**config.mk**
```make
export PLATFORM = ihp-sg13g2
export DESIGN_NAME = posit_mac_accumulator
export DESIGN_NICKNAME = d
export VERILOG_FILES = /design/src/rtl/posit_mac_pkg.sv /design/src/rtl/posit_quire_align.sv /design/src/rtl/posit_mac_accumulator.sv
export SDC_FILE = /design/constraint.sdc
export NUM_CORES = 1
export LEC_CHECK = 0
export BUFFER_PORTS_ARGS = -buffer_cell sg13g2_buf_2
export CORE_ASPECT_RATIO = 1.25
export CORE_MARGIN = 20
export CORE_UTILIZATION = 47
export CTS_BUF_LIST = sg13g2_buf_2
export CTS_CLUSTER_SIZE = 6
export DETAILED_ROUTE_END_ITERATION = 6
export GPL_TIMING_DRIVEN = 1
export PLACE_DENSITY_LB_ADDON = 0.08
export SYNTH_ARGS = -nofsm -noshare
export SYNTH_HDL_FRONTEND = slang
export SYNTH_SLANG_ARGS = --single-unit
```
**constraint.sdc**
```tcl
create_clock -name clk -period 2.5 [get_ports clk]
set_clock_uncertainty 0.15 [all_clocks]
set_input_delay 0 -clock clk [delete_from_list [all_inputs] [get_ports clk]]
set_output_delay 0 -clock clk [all_outputs]
set_load 0.01 [all_outputs]
```
**src/rtl/posit_mac_pkg.sv**
```systemverilog
// Shared sizing defaults and constants for the posit MAC accumulation stage.
package posit_mac_pkg;

    localparam int N_DEF  = 5;
    localparam int SW_DEF = 6;
    localparam int QW_DEF = 32;
    localparam int QF_DEF = 16;

    // Quire pattern presented for a NaR dot product: sign bit only.
    localparam logic [QW_DEF-1:0] NAR_QUIRE = {1'b1, {(QW_DEF-1){1'b0}}};

    typedef struct packed {
        logic nar;
        logic ovf;
    } beat_flags_t;

endpackage

```
**src/rtl/posit_quire_align.sv**
```systemverilog
// Stage-1 datapath: shifts a 2N-bit fraction product into a saturated,
// signed fixed-point quire term.
module posit_quire_align
    import posit_mac_pkg::*;
#(
    parameter int N  = N_DEF,
    parameter int SW = SW_DEF,
    parameter int QW = QW_DEF,
    parameter int QF = QF_DEF
) (
    input  logic [2*N-1:0] i_prod,
    input  logic           i_sign,
    input  logic [SW-1:0]  i_scale,
    input  logic           i_zero,
    input  logic           i_nar,
    output logic [QW-1:0]  o_term,
    output beat_flags_t    o_flags
);

    localparam int PW = 2 * N;
    localparam int WW = PW + QW;
    localparam int HW = SW + 2;
    localparam logic [HW-1:0] SH_OFF_V = HW'(QF - 2 * (N - 1));
    localparam logic [HW-1:0] QW_V     = HW'(QW);
    localparam logic [HW-1:0] PW_V     = HW'(PW);

    logic [HW-1:0] w_sh;
    logic [HW-1:0] w_rsh;
    logic [WW-1:0] w_lwide;
    logic [PW-1:0] w_rmag;
    logic [QW-1:0] w_mag;
    logic          w_sat;

    // Two guard bits keep scale + offset from wrapping before the sign test.
    assign w_sh    = {{2{i_scale[SW-1]}}, i_scale} + SH_OFF_V;
    assign w_rsh   = -w_sh;
    assign w_lwide = {{QW{1'b0}}, i_prod} << w_sh;
    assign w_rmag  = i_prod >> w_rsh;

    always_comb begin
        w_mag = '0;
        w_sat = 1'b0;
        if (w_sh[HW-1]) begin
            if (w_rsh < PW_V) begin
                w_mag = {{(QW-PW){1'b0}}, w_rmag};
            end
        end else if (w_sh >= QW_V) begin
            w_sat = |i_prod;
        end else begin
            w_sat = |w_lwide[WW-1:QW-1];
            w_mag = {1'b0, w_lwide[QW-2:0]};
        end
        if (w_sat) begin
            w_mag = {1'b0, {(QW-1){1'b1}}};
        end
    end

    always_comb begin
        o_term  = '0;
        o_flags = '0;
        if (i_nar) begin
            o_flags.nar = 1'b1;
        end else if (!i_zero) begin
            o_term      = i_sign ? -w_mag : w_mag;
            o_flags.ovf = w_sat;
        end
    end

endmodule

```
**src/rtl/posit_mac_accumulator.sv**
```systemverilog
// Two-stage posit MAC accumulator: aligns each product into a quire term,
// then sums a stream of terms into a saturating quire until the last beat.
module posit_mac_accumulator
    import posit_mac_pkg::*;
#(
    parameter int N  = N_DEF,
    parameter int SW = SW_DEF,
    parameter int QW = QW_DEF,
    parameter int QF = QF_DEF
) (
    input  logic           clk,
    input  logic           rst_n,
    input  logic           i_in_valid,
    output logic           o_in_ready,
    input  logic [2*N-1:0] i_in_prod,
    input  logic           i_in_sign,
    input  logic [SW-1:0]  i_in_scale,
    input  logic           i_in_zero,
    input  logic           i_in_nar,
    input  logic           i_in_last,
    output logic           o_out_valid,
    input  logic           i_out_ready,
    output logic [QW-1:0]  o_out_acc,
    output logic           o_out_nar,
    output logic           o_out_ovf
);

    localparam logic [QW-1:0] NAR_Q = (QW == QW_DEF) ? QW'(NAR_QUIRE)
                                                     : {1'b1, {(QW-1){1'b0}}};

    logic          w_adv;
    logic [QW-1:0] w_term;
    beat_flags_t   w_flags;
    logic [QW:0]   w_sum_ext;
    logic [QW-1:0] w_sum;
    logic          w_sum_ovf;
    beat_flags_t   w_total;

    logic          r_s1_valid;
    logic          r_s1_last;
    logic [QW-1:0] r_s1_term;
    beat_flags_t   r_s1_flags;
    logic [QW-1:0] r_acc;
    beat_flags_t   r_sticky;
    logic          r_out_valid;
    logic [QW-1:0] r_out_acc;
    logic          r_out_nar;
    logic          r_out_ovf;

    // A pending, unaccepted result freezes the whole pipeline.
    assign w_adv      = !r_out_valid || i_out_ready;
    assign o_in_ready = w_adv;

    posit_quire_align #(
        .N  (N),
        .SW (SW),
        .QW (QW),
        .QF (QF)
    ) u_align (
        .i_prod  (i_in_prod),
        .i_sign  (i_in_sign),
        .i_scale (i_in_scale),
        .i_zero  (i_in_zero),
        .i_nar   (i_in_nar),
        .o_term  (w_term),
        .o_flags (w_flags)
    );

    always_ff @(posedge clk or negedge rst_n) begin
        if (!rst_n) begin
            r_s1_valid <= 1'b0;
            r_s1_last  <= 1'b0;
            r_s1_term  <= '0;
            r_s1_flags <= '0;
        end else if (w_adv) begin
            r_s1_valid <= i_in_valid;
            if (i_in_valid) begin
                r_s1_last  <= i_in_last;
                r_s1_term  <= w_term;
                r_s1_flags <= w_flags;
            end
        end
    end

    // Sign-extended add; a carry disagreeing with the sign bit means overflow.
    assign w_sum_ext = {r_acc[QW-1], r_acc} + {r_s1_term[QW-1], r_s1_term};
    assign w_sum_ovf = w_sum_ext[QW] ^ w_sum_ext[QW-1];
    assign w_sum     = w_sum_ovf ? {w_sum_ext[QW], {(QW-1){~w_sum_ext[QW]}}}
                                 : w_sum_ext[QW-1:0];
    assign w_total   = '{nar: r_sticky.nar | r_s1_flags.nar,
                         ovf: r_sticky.ovf | r_s1_flags.ovf | w_sum_ovf};

    always_ff @(posedge clk or negedge rst_n) begin
        if (!rst_n) begin
            r_acc       <= '0;
            r_sticky    <= '0;
            r_out_valid <= 1'b0;
            r_out_acc   <= '0;
            r_out_nar   <= 1'b0;
            r_out_ovf   <= 1'b0;
        end else if (w_adv) begin
            r_out_valid <= r_s1_valid && r_s1_last;
            if (r_s1_valid) begin
                if (r_s1_last) begin
                    r_out_acc <= w_total.nar ? NAR_Q : w_sum;
                    r_out_nar <= w_total.nar;
                    r_out_ovf <= w_total.ovf;
                    r_acc     <= '0;
                    r_sticky  <= '0;
                end else begin
                    r_acc    <= w_sum;
                    r_sticky <= w_total;
                end
            end
        end
    end

    assign o_out_valid = r_out_valid;
    assign o_out_acc   = r_out_acc;
    assign o_out_nar   = r_out_nar;
    assign o_out_ovf   = r_out_ovf;

endmodule

```
# Yosys cells after proc, flatten, opt, wreduce, memory -nomap -nowiden

Index checks and enable logic that the tools add are counted.

Register bits: 105
Bits in latches: 0
RAM bits: 0
Memory bits (read-only): 0
Input bits: 24
Output and inout bits: 36
Logic and storage cells: 49
Memories: 0

Add/sub/neg operators: 4
Multipliers: 0
Divide/modulo/power cells: 0
$lt $le $gt $ge: 2
Eq/ne operators: 0
Shift operators: 2
Multiplexer cells: 16
Bitwise operators: 5
Reductions and logical operators: 8

Operators by type and width:

| cell                                                        | number |
|---|---|
| 2-to-1 mux 32 bit                                           | 8 |
| << shifter 10 x 8 -> 42 bit                                 | 1 |
| adder 32 x 32 -> 33 bit                                     | 1 |
| negator 32 bit                                              | 1 |
| 2-to-1 mux 31 bit                                           | 1 |
| OR reduction 11 bit                                         | 1 |
| 2-to-1 mux 10 bit                                           | 1 |
| OR reduction 10 bit                                         | 1 |
| right shift 10 x 8 -> 10 bit                                | 1 |
| >= comparator 8 x 6 -> 1 bit (second input constant)        | 1 |
| less-than comparator 8 x 4 -> 1 bit (second input constant) | 1 |
| negator 8 bit                                               | 1 |
| adder 6 x 5 -> 7 bit (second input constant)                | 1 |
| 2-to-1 mux 1 bit                                            | 5 |
| AND reduction 2 bit                                         | 2 |
| bitwise OR 1 bit                                            | 3 |
| AND reduction 3 bit                                         | 1 |
| 2-to-1 mux 2 bit                                            | 1 |
| logical AND 1 bit                                           | 1 |
| logical NOT 1 bit                                           | 1 |
| logical OR 1 bit                                            | 1 |
| inverter 1 bit                                              | 1 |
| bitwise XOR 1 bit                                           | 1 |

# Depth between registers and ports, before layout

Gate-level depths: netlist of the first run.

Depth in word-level cells: 10
Depth in mapped cells: 18
Gate-level depth less buffers: 11

# Modules after synthesis

From an unflattened synthesis of the first run, not the netlist that was laid out.

Cells, all modules: 1,184
Area, all modules: 16,621.2 um^2

By module, submodules not included:

| module                | times used | cells an instance | area each (um^2) | sequential area each (um^2) |
|---|---|---|---|---|
| posit_mac_accumulator | 1          | 707               | 11,487.4         | 5,143.8 |
| posit_quire_align     | 1          | 477               | 5,133.8          | 0.0 |

# Worst setup path after synthesis of the first run

Ideal clock, no wire load.

Path type: register to register
Start point: register r_acc[0]
End point: register r_out_acc[12] (netlist: o_out_acc[12])
Setup time: 124 ps
Arrival time: 1,852 ps
Required time: 2,226 ps
Path slack: 373 ps
Cell stages (with the launch flop): 15
Path buffers: 3
Clock period less this slack: 2,127 ps
Cell sequence: dfrbpq_1 buf_16 and2_2 buf_8 a221oi_1 nand3_1 a221oi_1 nor4_1 or3_1 buf_4 o21ai_1 nand2_1 a221oi_1 xnor2_1 o21ai_1

Cells in the longest elaborated chain, start to end: 4
Elaborated cells on any way between the ends: 5
Those cells by class: 1 x add/sub; 2 x mux; 2 x bitwise

RTL lines:

| what                                                       | RTL line                                                 | text |
|---|---|---|
| from (decl)                                                | posit_mac_accumulator.sv:43                              | `logic [QW-1:0] r_acc;` |
| from (signal assigned)                                     | posit_mac_accumulator.sv:111                             | `r_acc <= w_sum;` |
| adder 32 x 32 -> 33 bit *                                  | posit_mac_accumulator.sv:86                              | `assign w_sum_ext = {r_acc[QW-1], r_acc} + {r_s1_term[QW-1], r_s1_term};` |
| bitwise XOR 1 bit / inverter 1 bit (equally long branches) | posit_mac_accumulator.sv:87, posit_mac_accumulator.sv:88 |  |
| 2-to-1 mux 32 bit *                                        | posit_mac_accumulator.sv:88                              | `assign w_sum = w_sum_ovf ? {w_sum_ext[QW], {(QW-1){~w_sum_ext[QW]}}}` |
| 2-to-1 mux 32 bit *                                        | posit_mac_accumulator.sv:105                             | `r_out_acc <= w_total.nar ? NAR_Q : w_sum;` |
| to (signal assigned)                                       | posit_mac_accumulator.sv:105                             |  |
| to (decl)                                                  | posit_mac_accumulator.sv:46                              | `logic [QW-1:0] r_out_acc;` |

Mark *: on every way between the ends. The rest lies on a longest branch, timed or not.
A chain may end at the register's enable or synchronous reset.

# Worst setup path in the final report of the first run

Start point: input port i_in_scale[4]
End point: register r_s1_term[21]

Cells in the longest elaborated chain, start to end: 10
Elaborated cells on any way between the ends: 17
Those cells by class: 3 x add/sub; 2 x order compare; 2 x shift; 9 x mux; 1 x reduce/logical

RTL lines:

| what                                                                | RTL line                                         | text |
|---|---|---|
| from (decl)                                                         | posit_mac_accumulator.sv:17                      | `input logic [SW-1:0] i_in_scale,` |
| adder 6 x 5 -> 7 bit *                                              | posit_quire_align.sv:35                          | `assign w_sh = {{2{i_scale[SW-1]}}, i_scale} + SH_OFF_V;` |
| negator 8 bit / << shifter 10 x 8 -> 42 bit (equally long branches) | posit_quire_align.sv:36, posit_quire_align.sv:37 |  |
| less-than comparator 8 x 4 -> 1 bit, or another cell as far along   | posit_quire_align.sv:44                          | `if (w_rsh < PW_V) begin` |
| 2-to-1 mux 10 bit / 2-to-1 mux 1 bit (equally long branches)        | posit_quire_align.sv:44, posit_quire_align.sv:47 |  |
| 2-to-1 mux 32 bit / 2-to-1 mux 1 bit (equally long branches)        | posit_quire_align.sv:43                          | `if (w_sh[HW-1]) begin` |
| 2-to-1 mux 32 bit *                                                 | posit_quire_align.sv:53                          | `if (w_sat) begin` |
| negator 32 bit                                                      | posit_quire_align.sv:64                          | `o_term = i_sign ? -w_mag : w_mag;` |
| 2-to-1 mux 32 bit *                                                 | posit_quire_align.sv:64                          |  |
| 2-to-1 mux 32 bit *                                                 | posit_quire_align.sv:63                          | `end else if (!i_zero) begin` |
| 2-to-1 mux 32 bit *                                                 | posit_quire_align.sv:61                          | `if (i_nar) begin` |
| to (signal assigned)                                                | posit_mac_accumulator.sv:79                      | `r_s1_term <= w_term;` |
| to (decl)                                                           | posit_mac_accumulator.sv:41                      | `logic [QW-1:0] r_s1_term;` |

Marked as above.

==> run_results.csv, run 1 <==
group,metric,value,unit
grt,overflow,0,
clocking,clk_pin_slew_worst_paths,0.09,ns
grt,grt_max_degree,17,
floorplanning,die_height,247.3,um
worst_setup_path,r2r-end,"o_out_acc[12]$_DFFE_PN0P_",
yosys,postSynthCellCount,1181,
worst_setup_path,path_class,"input port to flip-flop",
worst_setup_path,reg2regPathDepth,12,
yosys,synth_nets,1205,
route,drt_iter0_markers,614,
floorplanning,io_pins,60,
clocking,cts_buffers,17,
route,via_per_inst,6.729,
placement,dp_hpwl,27500,um
placement,dp_slack,0.06985,ns
worst_setup_path,critPathMaxStageDelay,0.42,ns
timing,fin_crit_sh,97.13,%
floorplanning,rows,54,
yosys,ys_warn_count,1,
floorplanning,start_util,47.79,%
timing,drv_fanout,1,
yosys,synth_area_leaders,"dfrbpq_1 (32%), o21ai_1 (7.8%), nand2_1 (7.5%)",
timing,fmax,0.4118,GHz
yosys,syn_area,0.01615,mm^2
hold_path,hp-class,"input port to flip-flop",
placement,placed_cells,1248,
route,ant_nets,0,
grt,grt_pass1_wl,53670,um
clocking,clk_latency,0.36,ns
worst_setup_path,regToRegSetupSlack,0.16,ns
worst_setup_path,cp.required,2.58,ns
worst_setup_path,crit_chain,"buf_2 > dlygate4sd3_1 > nand2_1 > nor2_1 > nor2_1 > a221oi_1 > a221oi_1 > nand3b_1 > nor4_2 > nand4_1 > o21ai_1 > xnor2_1 > a21o_1 > dlygate4sd3_1",
yosys,postSynthAreaPerCell,13.68,um^2
hold_path,holdPathEnd,"r_s1_flags[1]$_DFFE_PN0P_",
worst_setup_path,crit_buf_inv,3,
route,totalWireLength,33980,um
floorplanning,die_x,205.8,um
timing,min_period,2.428,ns
timing,setup_viol,0,
placement,routabilityCongestion,0.4945,
final_layout,final_net_count,1311,
final_layout,drive_gt1_share,9.365,%
final_layout,syn2layout_area_growth,3.370,%
worst_setup_path,end_kind,"flip-flop",
floorplanning,core_area,0.03380,mm^2
grt,first_global_vias,8443,
route,wl_per_cell,26.30,um
clocking,cts_buffer_depth,2,
hold_path,hold_depth,3,
yosys,yosysSeqAreaShare,31.84,%
timing,worstMarginPinSlew,0.3383,ns
worst_setup_path,cpMaxStageDelayCell,"dlygate4sd3_1",
final_layout,layout.cells.non_filler,1292,
route,drcViolationCount,0,
placement,io_buffers,59,
final_layout,regArea,0.005155,mm^2
yosys,synth_common_cells,"nand2_1 (167), o21ai_1 (139), dfrbpq_1 (105)",
final_layout,n_antenna_cell,0,
power_and_ir_drop,p_leak,1116,nW
floorplanning,tap-cell-count,0,
final_layout,multiInputGateArea,0.009288,mm^2
power_and_ir_drop,p_per_area,308.8,mW/mm^2
yosys,synth_ff_type,"dfrbpq_1",
timing,fin_setup_tns,0,ns
worst_setup_path,start_kind,"input port",
power_and_ir_drop,peakVddDrop,5.588,mV
flow_run,drv_cap,0,
run_status,status,"complete, but fails checks",
floorplanning,die-area,0.05089,mm^2
worst_setup_path,critPathTopFamily,"simple AND/OR/NAND/NOR gates",
worst_setup_path,crit_arrival,2.51,ns
worst_setup_path,reg2reg_from,"r_acc[0]$_DFFE_PN0P_",
timing,worst_slack,0.07173,ns
yosys,yosysMostFrequentCell,"nand2_1",
run_status,violations,"max-fanout violations",
grt,grt.total_usage,8.884,%
clocking,clock-root-buffer,"buf_2",
yosys,synth.top_cell.area_share,31.84,%
yosys,synth-seq-cells,105,
clocking,cts_tree,"done",
yosys,synth_cell_types,38,
worst_setup_path,crit_fanout,6,
final_layout,n_fill_cell,2135,
hold_path,hp-start,"i_in_nar",
route,vias,8694,
timing,relSlewSlack,86.51,%
timing,maxSlewViolCount,0,
timing,finalHoldViolCount,0,
yosys,netlist.top_cell.by_area,"dfrbpq_1",
clocking,htreeDepth,4,
clocking,cts_sinks,105,
grt,grt_antenna_before_repair,0,
route,first_pass_iters,6,
[final cells by class]
cell class              instances  share of cell area, %
flip-flops and latches        105                  30.87
repair buffers                221                  11.25
inverters                      34                  1.108
multi-input cells             908                  55.62
clock inverters                 7                 0.2282
clock buffers                  17                 0.9236
[state kept, by name (all words and copies together) (netlist names)]
signal,flops
r_s1_term,32
o_out_acc,32
r_sticky,2
o_out_valid,1
o_out_ovf,1
r_s1_valid,1
o_out_nar,1
r_acc,32
r_s1_last,1
r_s1_flags,2
[cells in the final DEF (no fill, tap or decap)]
cell           netlist  final
nand2_1            167    167
o21ai_1            139    139
buf_1               73    132
dfrbpq_1           105     99
a21oi_1             98     97
buf_2               29     91
nor2_1              77     77
xnor2_1             49     49
inv_1               34     41
nor3_1              41     40
nand3_1             38     38
and2_1              37     37
a221oi_1            32     32
a21o_1              29     29
xor2_1              26     26
a22oi_1             24     24
nand2b_1            23     23
mux2_1              20     20
nand4_1             19     19
nor2b_1             13     13
dlygate4sd3_1        0     12
or3_1               11     11
or2_1               11     11
mux4_1              10     10
nor4_1               8      8
nand3b_1             6      6
dfrbpq_2             0      6
or2_2                5      5
and3_1               5      5
nor4_2               5      5
a21oi_2              3      4
nor3_2               2      3
or4_1                3      3
and4_1               3      3
nor2_2               2      2
buf_4                7      2
and4_2               1      1
and2_2               1      1
buf_8               22      1
[worst max path at each step]
stage                              from  cells past startpoint  slack (ns)                         to
6_report                  i_in_scale[4]                     14        0.07  r_s1_term[21]$_DFFE_PN0P_
5_1_grt           r_acc[10]$_DFFE_PN0P_                     13       -0.02       r_acc[8]$_DFFE_PN0P_
4_1_cts        r_s1_term[0]$_DFFE_PN0P_                     11        0.08  o_out_acc[12]$_DFFE_PN0P_
3_5_place_dp              i_in_scale[1]                     14        0.07  r_s1_term[25]$_DFFE_PN0P_
3_3_place_gp              i_in_scale[1]                     14        0.09  r_s1_term[26]$_DFFE_PN0P_
2_1_floorplan      r_acc[0]$_DFFE_PN0P_                     14        0.37  o_out_acc[12]$_DFFE_PN0P_
[stage by stage]
stage / total power [mW] / util [%] / cell area (um^2) / hold slack (ns)
global route: 5.452 / 49.40 / 16700 / 0.004662
CTS: 5.149 / 49.11 / 16600 / 0.04406
detailed placement: 4.654 / 47.96 / 16210 / 0.06264
global placement: 4.643 / 47.96 / 16210 / 0.06078
finish: 5.156 / 49.40 / 16700 / 0.06800
floorplan: 4.282 / - / 16150 / -0.05299
[what timing repair did]
item / 4_1_cts / 5_1_grt
setup endpoints to repair: 0 / 54
hold endpoints to repair: 48 / 0
gates resized for setup: 0 / 11
setup buffers: 0 / 8
hold buffers: 12 / 0
[logic make-up after synthesis]
kind of cell | Yosys count | synth area share, %
AO/OA/AOI/OAI | 325 | 20.35
buffers and inverters | 168 | 10.74
XOR/XNOR | 75 | 6.740
AND/OR/NAND/NOR | 478 | 25.72
flip-flops | 105 | 31.84
multiplexers | 30 | 4.605
[report_power, final]
part	total [mW]	switching, mW	internal [mW]
Clock	0.515	0.372	0.142
Combinational	1.63	0.944	0.689
Sequential	3.01	0.252	2.76
Total	5.16	1.57	3.59
[metal layers]
metal,GRT usage [%],up-vias,part of all wire [%],wire length [um]
Metal3,13.31,276,43,14470
Metal4,0.08706,4,5.1,1739
Metal2,23.22,4033,52,17710
Metal1,-,4381,-,-
Metal5,0,-,0.18,60
[worst register-to-register path, delay by kind of cell, from the launching register on]
kind | cells | stage delay (ns)
DFF | 1 | 0.24
xor gates and xnor gates | 1 | 0.24
AOI/OAI and AO/OA | 5 | 0.80
buffers and inverters | 1 | 0.12
and+or+nand+nor | 5 | 0.66
Note: power is estimated with default switching activity, not from simulation.
==> run 2: changes to the inputs <==
CAP_MARGIN = 20   (was not set)
SYNTH_HIERARCHICAL = 1   (was not set)
==> run_results.csv, run 2 <==
group,metric,value,unit
placement,routabilityCongestion,0.5272,
power_and_ir_drop,p_per_area,296.4,mW/mm^2
clocking,clk_latency,0.37,ns
final_layout,multiInputGateArea,0.01002,mm^2
final_layout,syn2layout_area_growth,5.272,%
power_and_ir_drop,p_leak,1112,nW
worst_setup_path,reg2regPathDepth,14,
yosys,synth_ff_type,"dfrbpq_1",
final_layout,regArea,0.005146,mm^2
yosys,postSynthCellCount,1184,
yosys,synth_area_leaders,"dfrbpq_1 (31%), mux2_1 (7.4%), nand2_1 (5.5%)",
route,wl_per_cell,28.01,um
final_layout,layout_commonest_cell,"buf_1",
timing,holdWs,0.05075,ns
placement,placed_cells,1281,
hold_path,hold_depth,3,
run_status,status,"complete, but fails checks",
grt,grt.total_usage,9.451,%
floorplanning,die_height,250.3,um
timing,finalHoldViolCount,0,
hold_path,holdPathEnd,"r_s1_last$_DFFE_PN0P_",
worst_setup_path,regToRegSetupSlack,0.18,ns
worst_setup_path,reg2reg_from,"r_acc[1]$_DFFE_PN0P_",
power_and_ir_drop,power,5.187,mW
run_status,violations,"design-rule violations, max-fanout violations",
floorplanning,tap-cell-count,0,
timing,setup_viol,0,
worst_setup_path,end_kind,"flip-flop",
grt,overflow,0,
final_layout,n_fill_cell,2115,
worst_setup_path,cp.required,2.59,ns
final_layout,drive_gt1_share,9.893,%
yosys,netlist.top_cell.by_area,"dfrbpq_1",
grt,grt_max_degree,17,
route,drt_iter0_markers,694,
route,vias,8874,
hold_path,hp-start,"i_in_last",
final_layout,most-common-layout-cells,"buf_1 (138), nand2_1 (126), dfrbpq_1 (104), buf_2 (94), o21ai_1 (86)",
placement,dp_slack,-0.1022,ns
final_layout,final_net_count,1333,
placement,dp_hpwl,30330,um
route,totalWireLength,36810,um
clocking,cts_tree,"done",
worst_setup_path,crit_fanout,8,
grt,first_global_vias,8565,
yosys,yosysMostFrequentCell,"nand2_1",
grt,grt_pass1_wl,56990,um
worst_setup_path,r2r-end,"o_out_acc[1]$_DFFE_PN0P_",
timing,maxSlewViolCount,0,
route,first_pass_iters,7,
power_and_ir_drop,power_frac_seq,57.9,%
flow_run,drv_cap,0,
clocking,clk_pin_slew_worst_paths,0.09,ns
route,drcViolationCount,1,
final_layout,layout.cells.non_filler,1314,
timing,min_period,2.324,ns
route,via_per_inst,6.753,
yosys,ys_warn_count,4,
floorplanning,rows,54,
power_and_ir_drop,internal-power,3.641,mW
clocking,cts_buffer_depth,2,
power_and_ir_drop,combPwrFrac,32.5,%
timing,worstMarginPinSlew,0.3121,ns
grt,gr-usage-metal2,25.39,%
clocking,cts_buffers,17,
yosys,yosysSeqAreaShare,30.95,%
floorplanning,die-area,0.05211,mm^2
route,ant_nets,0,
floorplanning,io_pins,60,
floorplanning,core_area,0.03429,mm^2
timing,fmax,0.4303,GHz
yosys,synth-seq-cells,105,
final_layout,n_antenna_cell,0,
worst_setup_path,path_class,"flip-flop to flip-flop",
clocking,cts_sinks,105,
grt,grt.metal4_usage,0.6194,%
power_and_ir_drop,swShare,29.78,%
placement,io_buffers,59,
clocking,htreeDepth,4,
clocking,clock-root-buffer,"buf_2",
floorplanning,start_util,48.48,%
yosys,synth_common_cells,"nand2_1 (126), dfrbpq_1 (105), o21ai_1 (86)",
yosys,synth_nets,1208,
worst_setup_path,crit_arrival,2.41,ns
timing,relSlewSlack,87.55,%
power_and_ir_drop,p_sw,1.545,mW
yosys,postSynthAreaPerCell,14.04,um^2
worst_setup_path,start_kind,"flip-flop",
timing,fin_crit_sh,92.95,%
floorplanning,die_x,208.2,um
power_and_ir_drop,peakVddDrop,4.927,mV
yosys,syn_area,0.01662,mm^2
grt,grt_antenna_before_repair,0,
timing,drv_fanout,1,
grt,busiest_layer,"Metal2",
power_and_ir_drop,clkPwrFrac,9.6,%
yosys,synth.top_cell.area_share,30.95,%
yosys,synth_cell_types,38,
timing,worst_slack,0.1763,ns
hold_path,hp-class,"input port to flip-flop",
grt,use_metal3,13.14,%
==> run 2: changes by cell type after synthesis, moves of 10 or more <==
cell	previous run	this run
o21ai_1	139	86
mux2_1	20	68
nand2_1	167	126
a22oi_1	24	61
nand3_1	38	60
a21oi_1	98	80
buf_4	7	22
a21oi_2	3	15
buf_8	22	10
and3_1	5	16
buf_2	29	18
nor3_1	41	31
==> run 2: worst max-delay path by stage <==
stage,endpoint,start,cells after the start,slack (ns)
finish,o_out_acc[1]$_DFFE_PN0P_,r_acc[1]$_DFFE_PN0P_,14,0.18
global route,o_out_acc[4]$_DFFE_PN0P_,r_s1_term[1]$_DFFE_PN0P_,14,-0.01
CTS,o_out_acc[21]$_DFFE_PN0P_,r_acc[1]$_DFFE_PN0P_,12,0.11
detailed placement,o_out_acc[26]$_DFFE_PN0P_,r_acc[0]$_DFFE_PN0P_,12,-0.10
global placement,r_s1_term[25]$_DFFE_PN0P_,i_in_scale[1],14,-0.09
floorplan,r_acc[24]$_DFFE_PN0P_,r_s1_term[0]$_DFFE_PN0P_,17,0.27
==> run 2: power by group through the flow <==
stage	clock, mW	sequential [mW]	combinational [mW]
floorplan	0	2.95	1.33
global placement	0	3.06	1.68
detailed placement	0	3.07	1.68
CTS	0.519	3.01	1.70
global route	0.584	3.05	1.88
finish	0.497	3.01	1.68
==> run 2: cell families (layout without fill, tap and decap cells) <==
kind of cell              Yosys count  in the layout  share of synthesized area, %
AOI/OAI and AO/OA                 293            293                         18.51
xor gates and xnor gates           73             73                         6.375
buffers and inverters             159            289                         8.908
DFF                               105            105                         30.95
muxes                              77             77                         9.377
and+or+nand+nor                   477            477                         25.88
==> run 2: repair_timing <==
item                                    CTS  global route
gates resized for setup                   1             5
hold endpoints to repair                 33             0
endpoints found under the setup margin    2            56
hold buffers                              7             0
setup buffers                             1             1
pin swaps                                 1             1
==> run 2: critical path, stage by stage (launching register included) <==
cell and delay [ns]:
dfrbpq_1 0.25, a22oi_1 0.09, o21ai_1 0.17, a21oi_2 0.10
a221oi_1 0.17, buf_2 0.13, a21oi_2 0.08, o21ai_1 0.17
a22oi_1 0.16, or2_1 0.18, nor2_1 0.12, buf_8 0.11
buf_1 0.15, a22oi_1 0.09, nand2_1 0.05
==> run 2: stage by stage <==
step / cell area [um^2] / util, % / setup TNS, ns
final: 17500 / 51.03 / 0
after global routing: 17500 / 51.03 / -0.02523
after global placement: 17150 / 50.01 / -0.3102
after CTS: 17480 / 50.96 / 0
after detailed placement: 17150 / 50.01 / -0.3274
after floorplan: 16620 / - / 0
==> run 2: layout make-up <==
| class | count | area share [%] |
|---|---|---|
| multi-input combinational | 920 | 57.27 |
| sequential | 105 | 29.40 |
| timing repair buffer | 228 | 11.07 |
| inverter | 37 | 1.151 |
| clock buffer | 17 | 0.8813 |
| clock inverter | 7 | 0.2177 |
==> run 2: layer usage <==
metal,up-vias,share of wire [%],wire [um]
Metal3,308,40,14670
Metal5,-,0.079,29
Metal2,4045,53,19610
Metal4,4,6.8,2497
Metal1,4517,-,-
==> run 3: changes to the inputs <==
CORE_MARGIN = 25   (was 20)
==> run_results.csv, run 3 (synthesis results as in run 2) <==
group,metric,value,unit
clocking,clk_latency,0.36,ns
grt,grt.total_usage,8.678,%
timing,drv_fanout,1,
worst_setup_path,crit_chain,"a22oi_1 > o21ai_1 > a21oi_2 > a221oi_1 > buf_2 > a21oi_2 > o21ai_1 > nand3_1 > and3_1 > or3_1 > nand2b_1 > buf_2 > nand2_1",
final_layout,syn2layout_area_growth,5.992,%
power_and_ir_drop,p_sw,1.574,mW
timing,worstMarginPinSlew,0.4277,ns
final_layout,most-common-layout-cells,"buf_1 (149), nand2_1 (126), dfrbpq_1 (103), buf_2 (93), o21ai_1 (86)",
placement,io_buffers,59,
floorplanning,die_x,218.2,um
grt,grt_max_degree,17,
worst_setup_path,crit_arrival,2.42,ns
timing,fin_crit_sh,94.01,%
clocking,cts_buffer_depth,2,
route,first_pass_iters,5,
power_and_ir_drop,p_per_area,296.6,mW/mm^2
worst_setup_path,cp.required,2.57,ns
flow_run,drv_cap,0,
timing,maxSlewViolCount,0,
clocking,cts_buffers,17,
power_and_ir_drop,p_leak,1142,nW
route,totalWireLength,37570,um
final_layout,fin_area,0.01762,mm^2
floorplanning,start_util,47.73,%
route,ant_nets,0,
run_status,violations,"max-fanout violations",
worst_setup_path,cpMaxStageDelayCell,"dfrbpq_1",
final_layout,n_fill_cell,2138,
placement,placed_cells,1287,
route,drt_iter0_markers,634,
clocking,cts_sinks,105,
floorplanning,io_pins,60,
placement,routabilityCongestion,0.5346,
power_and_ir_drop,internal-power,3.650,mW
route,vias,9071,
power_and_ir_drop,clkPwrFrac,9.7,%
power_and_ir_drop,combPwrFrac,32.9,%
power_and_ir_drop,power,5.226,mW
hold_path,hp-class,"input port to flip-flop",
final_layout,layout.cells.non_filler,1326,
clocking,clock-root-buffer,"buf_2",
timing,fmax,0.4255,GHz
clocking,htreeDepth,4,
power_and_ir_drop,power_frac_seq,57.4,%
final_layout,drive_gt1_share,9.804,%
placement,dpl_cell_area,0.01721,mm^2
route,drcViolationCount,0,
worst_setup_path,path_class,"flip-flop to flip-flop",
timing,holdWs,0.08677,ns
worst_setup_path,critPathMaxStageDelay,0.24,ns
grt,overflow,0,
worst_setup_path,start_kind,"flip-flop",
power_and_ir_drop,swShare,30.12,%
route,wl_per_cell,28.33,um
final_layout,post-route-util,50.59,%
final_layout,layout_commonest_cell,"buf_1",
timing,setup_viol,0,
timing,min_period,2.350,ns
clocking,cts_tree,"done",
final_layout,n_antenna_cell,0,
grt,grt_pass1_wl,58110,um
worst_setup_path,end_kind,"flip-flop",
timing,finalHoldViolCount,0,
final_layout,final_net_count,1345,
route,via_per_inst,6.841,
run_status,status,"complete, but fails checks",
floorplanning,die_height,260.3,um
worst_setup_path,crit_fanout,8,
timing,relSlewSlack,82.94,%
floorplanning,rows,55,
floorplanning,die-area,0.05679,mm^2
clocking,clk_pin_slew_worst_paths,0.08,ns
floorplanning,core_area,0.03483,mm^2
placement,dp_hpwl,30990,um
grt,first_global_vias,8736,
grt,grt_antenna_before_repair,0,
power_and_ir_drop,peakVddDrop,3.843,mV
floorplanning,tap-cell-count,0,
[run 3: changes by cell type in the layout (fill, tap and decap cells not counted)]
cell / previous run / this run
buf_4: 2 / 1
buf_2: 94 / 93
dfrbpq_2: 1 / 2
or3_1: 11 / 12
or3_2: 1 / 0
buf_1: 138 / 149
buf_8: 4 / 6
dfrbpq_1: 104 / 103
dlygate4sd3_1: 7 / 8
[run 3: power by group through the flow]
stage / sequential (mW) / combinational (mW) / clock (mW)
after floorplan: 2.95 / 1.33 / 0
after global placement: 3.05 / 1.70 / 0
after detailed placement: 3.06 / 1.71 / 0
after CTS: 3.00 / 1.72 / 0.526
after global routing: 3.04 / 1.91 / 0.581
final: 3.00 / 1.72 / 0.504
[run 3: metrics by stage]
stage	TNS (ns)	setup slack (ns)
floorplan	0	0.2718
global placement	-0.1347	-0.05361
detailed placement	-0.2668	-0.09382
CTS	0	0.001635
global route	-0.1867	-0.02404
finish	0	0.1498
[run 3: layer usage]
metal   up-vias  GRT usage, %  wire length [um]
Metal1     4536             -                 -
Metal2     4197         23.16             20080
Metal4        7        0.7418              2535
Metal3      331         12.08             14940
Metal5        -             0                20
[run 3: worst paths after layout]
kind / startpoint / to / slack, ns / cells after the start
worst max-delay path: r_s1_term[1]$_DFFE_PN0P_ / o_out_acc[2]$_DFFE_PN0P_ / 0.15 / 13
worst min-delay path: i_in_last / r_s1_last$_DFFE_PN0P_ / 0.09 / 3
worst max register to register: r_s1_term[1]$_DFFE_PN0P_ / o_out_acc[2]$_DFFE_PN0P_ / 0.15 / 13
worst min register to register: r_sticky[1]$_DFFE_PN0P_ / r_sticky[1]$_DFFE_PN0P_ / 0.16 / 2
max in group asynchronous: rst_n / r_s1_term[14]$_DFFE_PN0P_ / 1.29 / 5
min in group asynchronous: rst_n / r_acc[23]$_DFFE_PN0P_ / 0.25 / 3
[run 3: critical path, delay by kind of cell, from the launching register on]
family,cells,cell delay [ns]
compound gates,6,0.85
simple gates,5,0.72
buf+inv,2,0.28
flops,1,0.24
[run 3: final cells by class]
cell class	count	area, um^2	share of cell area (%)
sequential	105	5147	29.21
clock inverter	7	38.10	0.2163
clock buffer	17	154.2	0.8753
multi-input combinational	920	10020	56.87
timing repair buffer	240	2058	11.68
inverter	37	201.4	1.143
[run 3: timing repair]
| action | 4_1_cts | 5_1_grt |
|---|---|---|
| setup buffers | 0 | 7 |
| resized for setup | 1 | 8 |
| hold buffers | 7 | 1 |
| endpoints found under the setup margin | 2 | 59 |
| pin swaps | 1 | 5 |
| hold endpoints to repair | 40 | 1 |
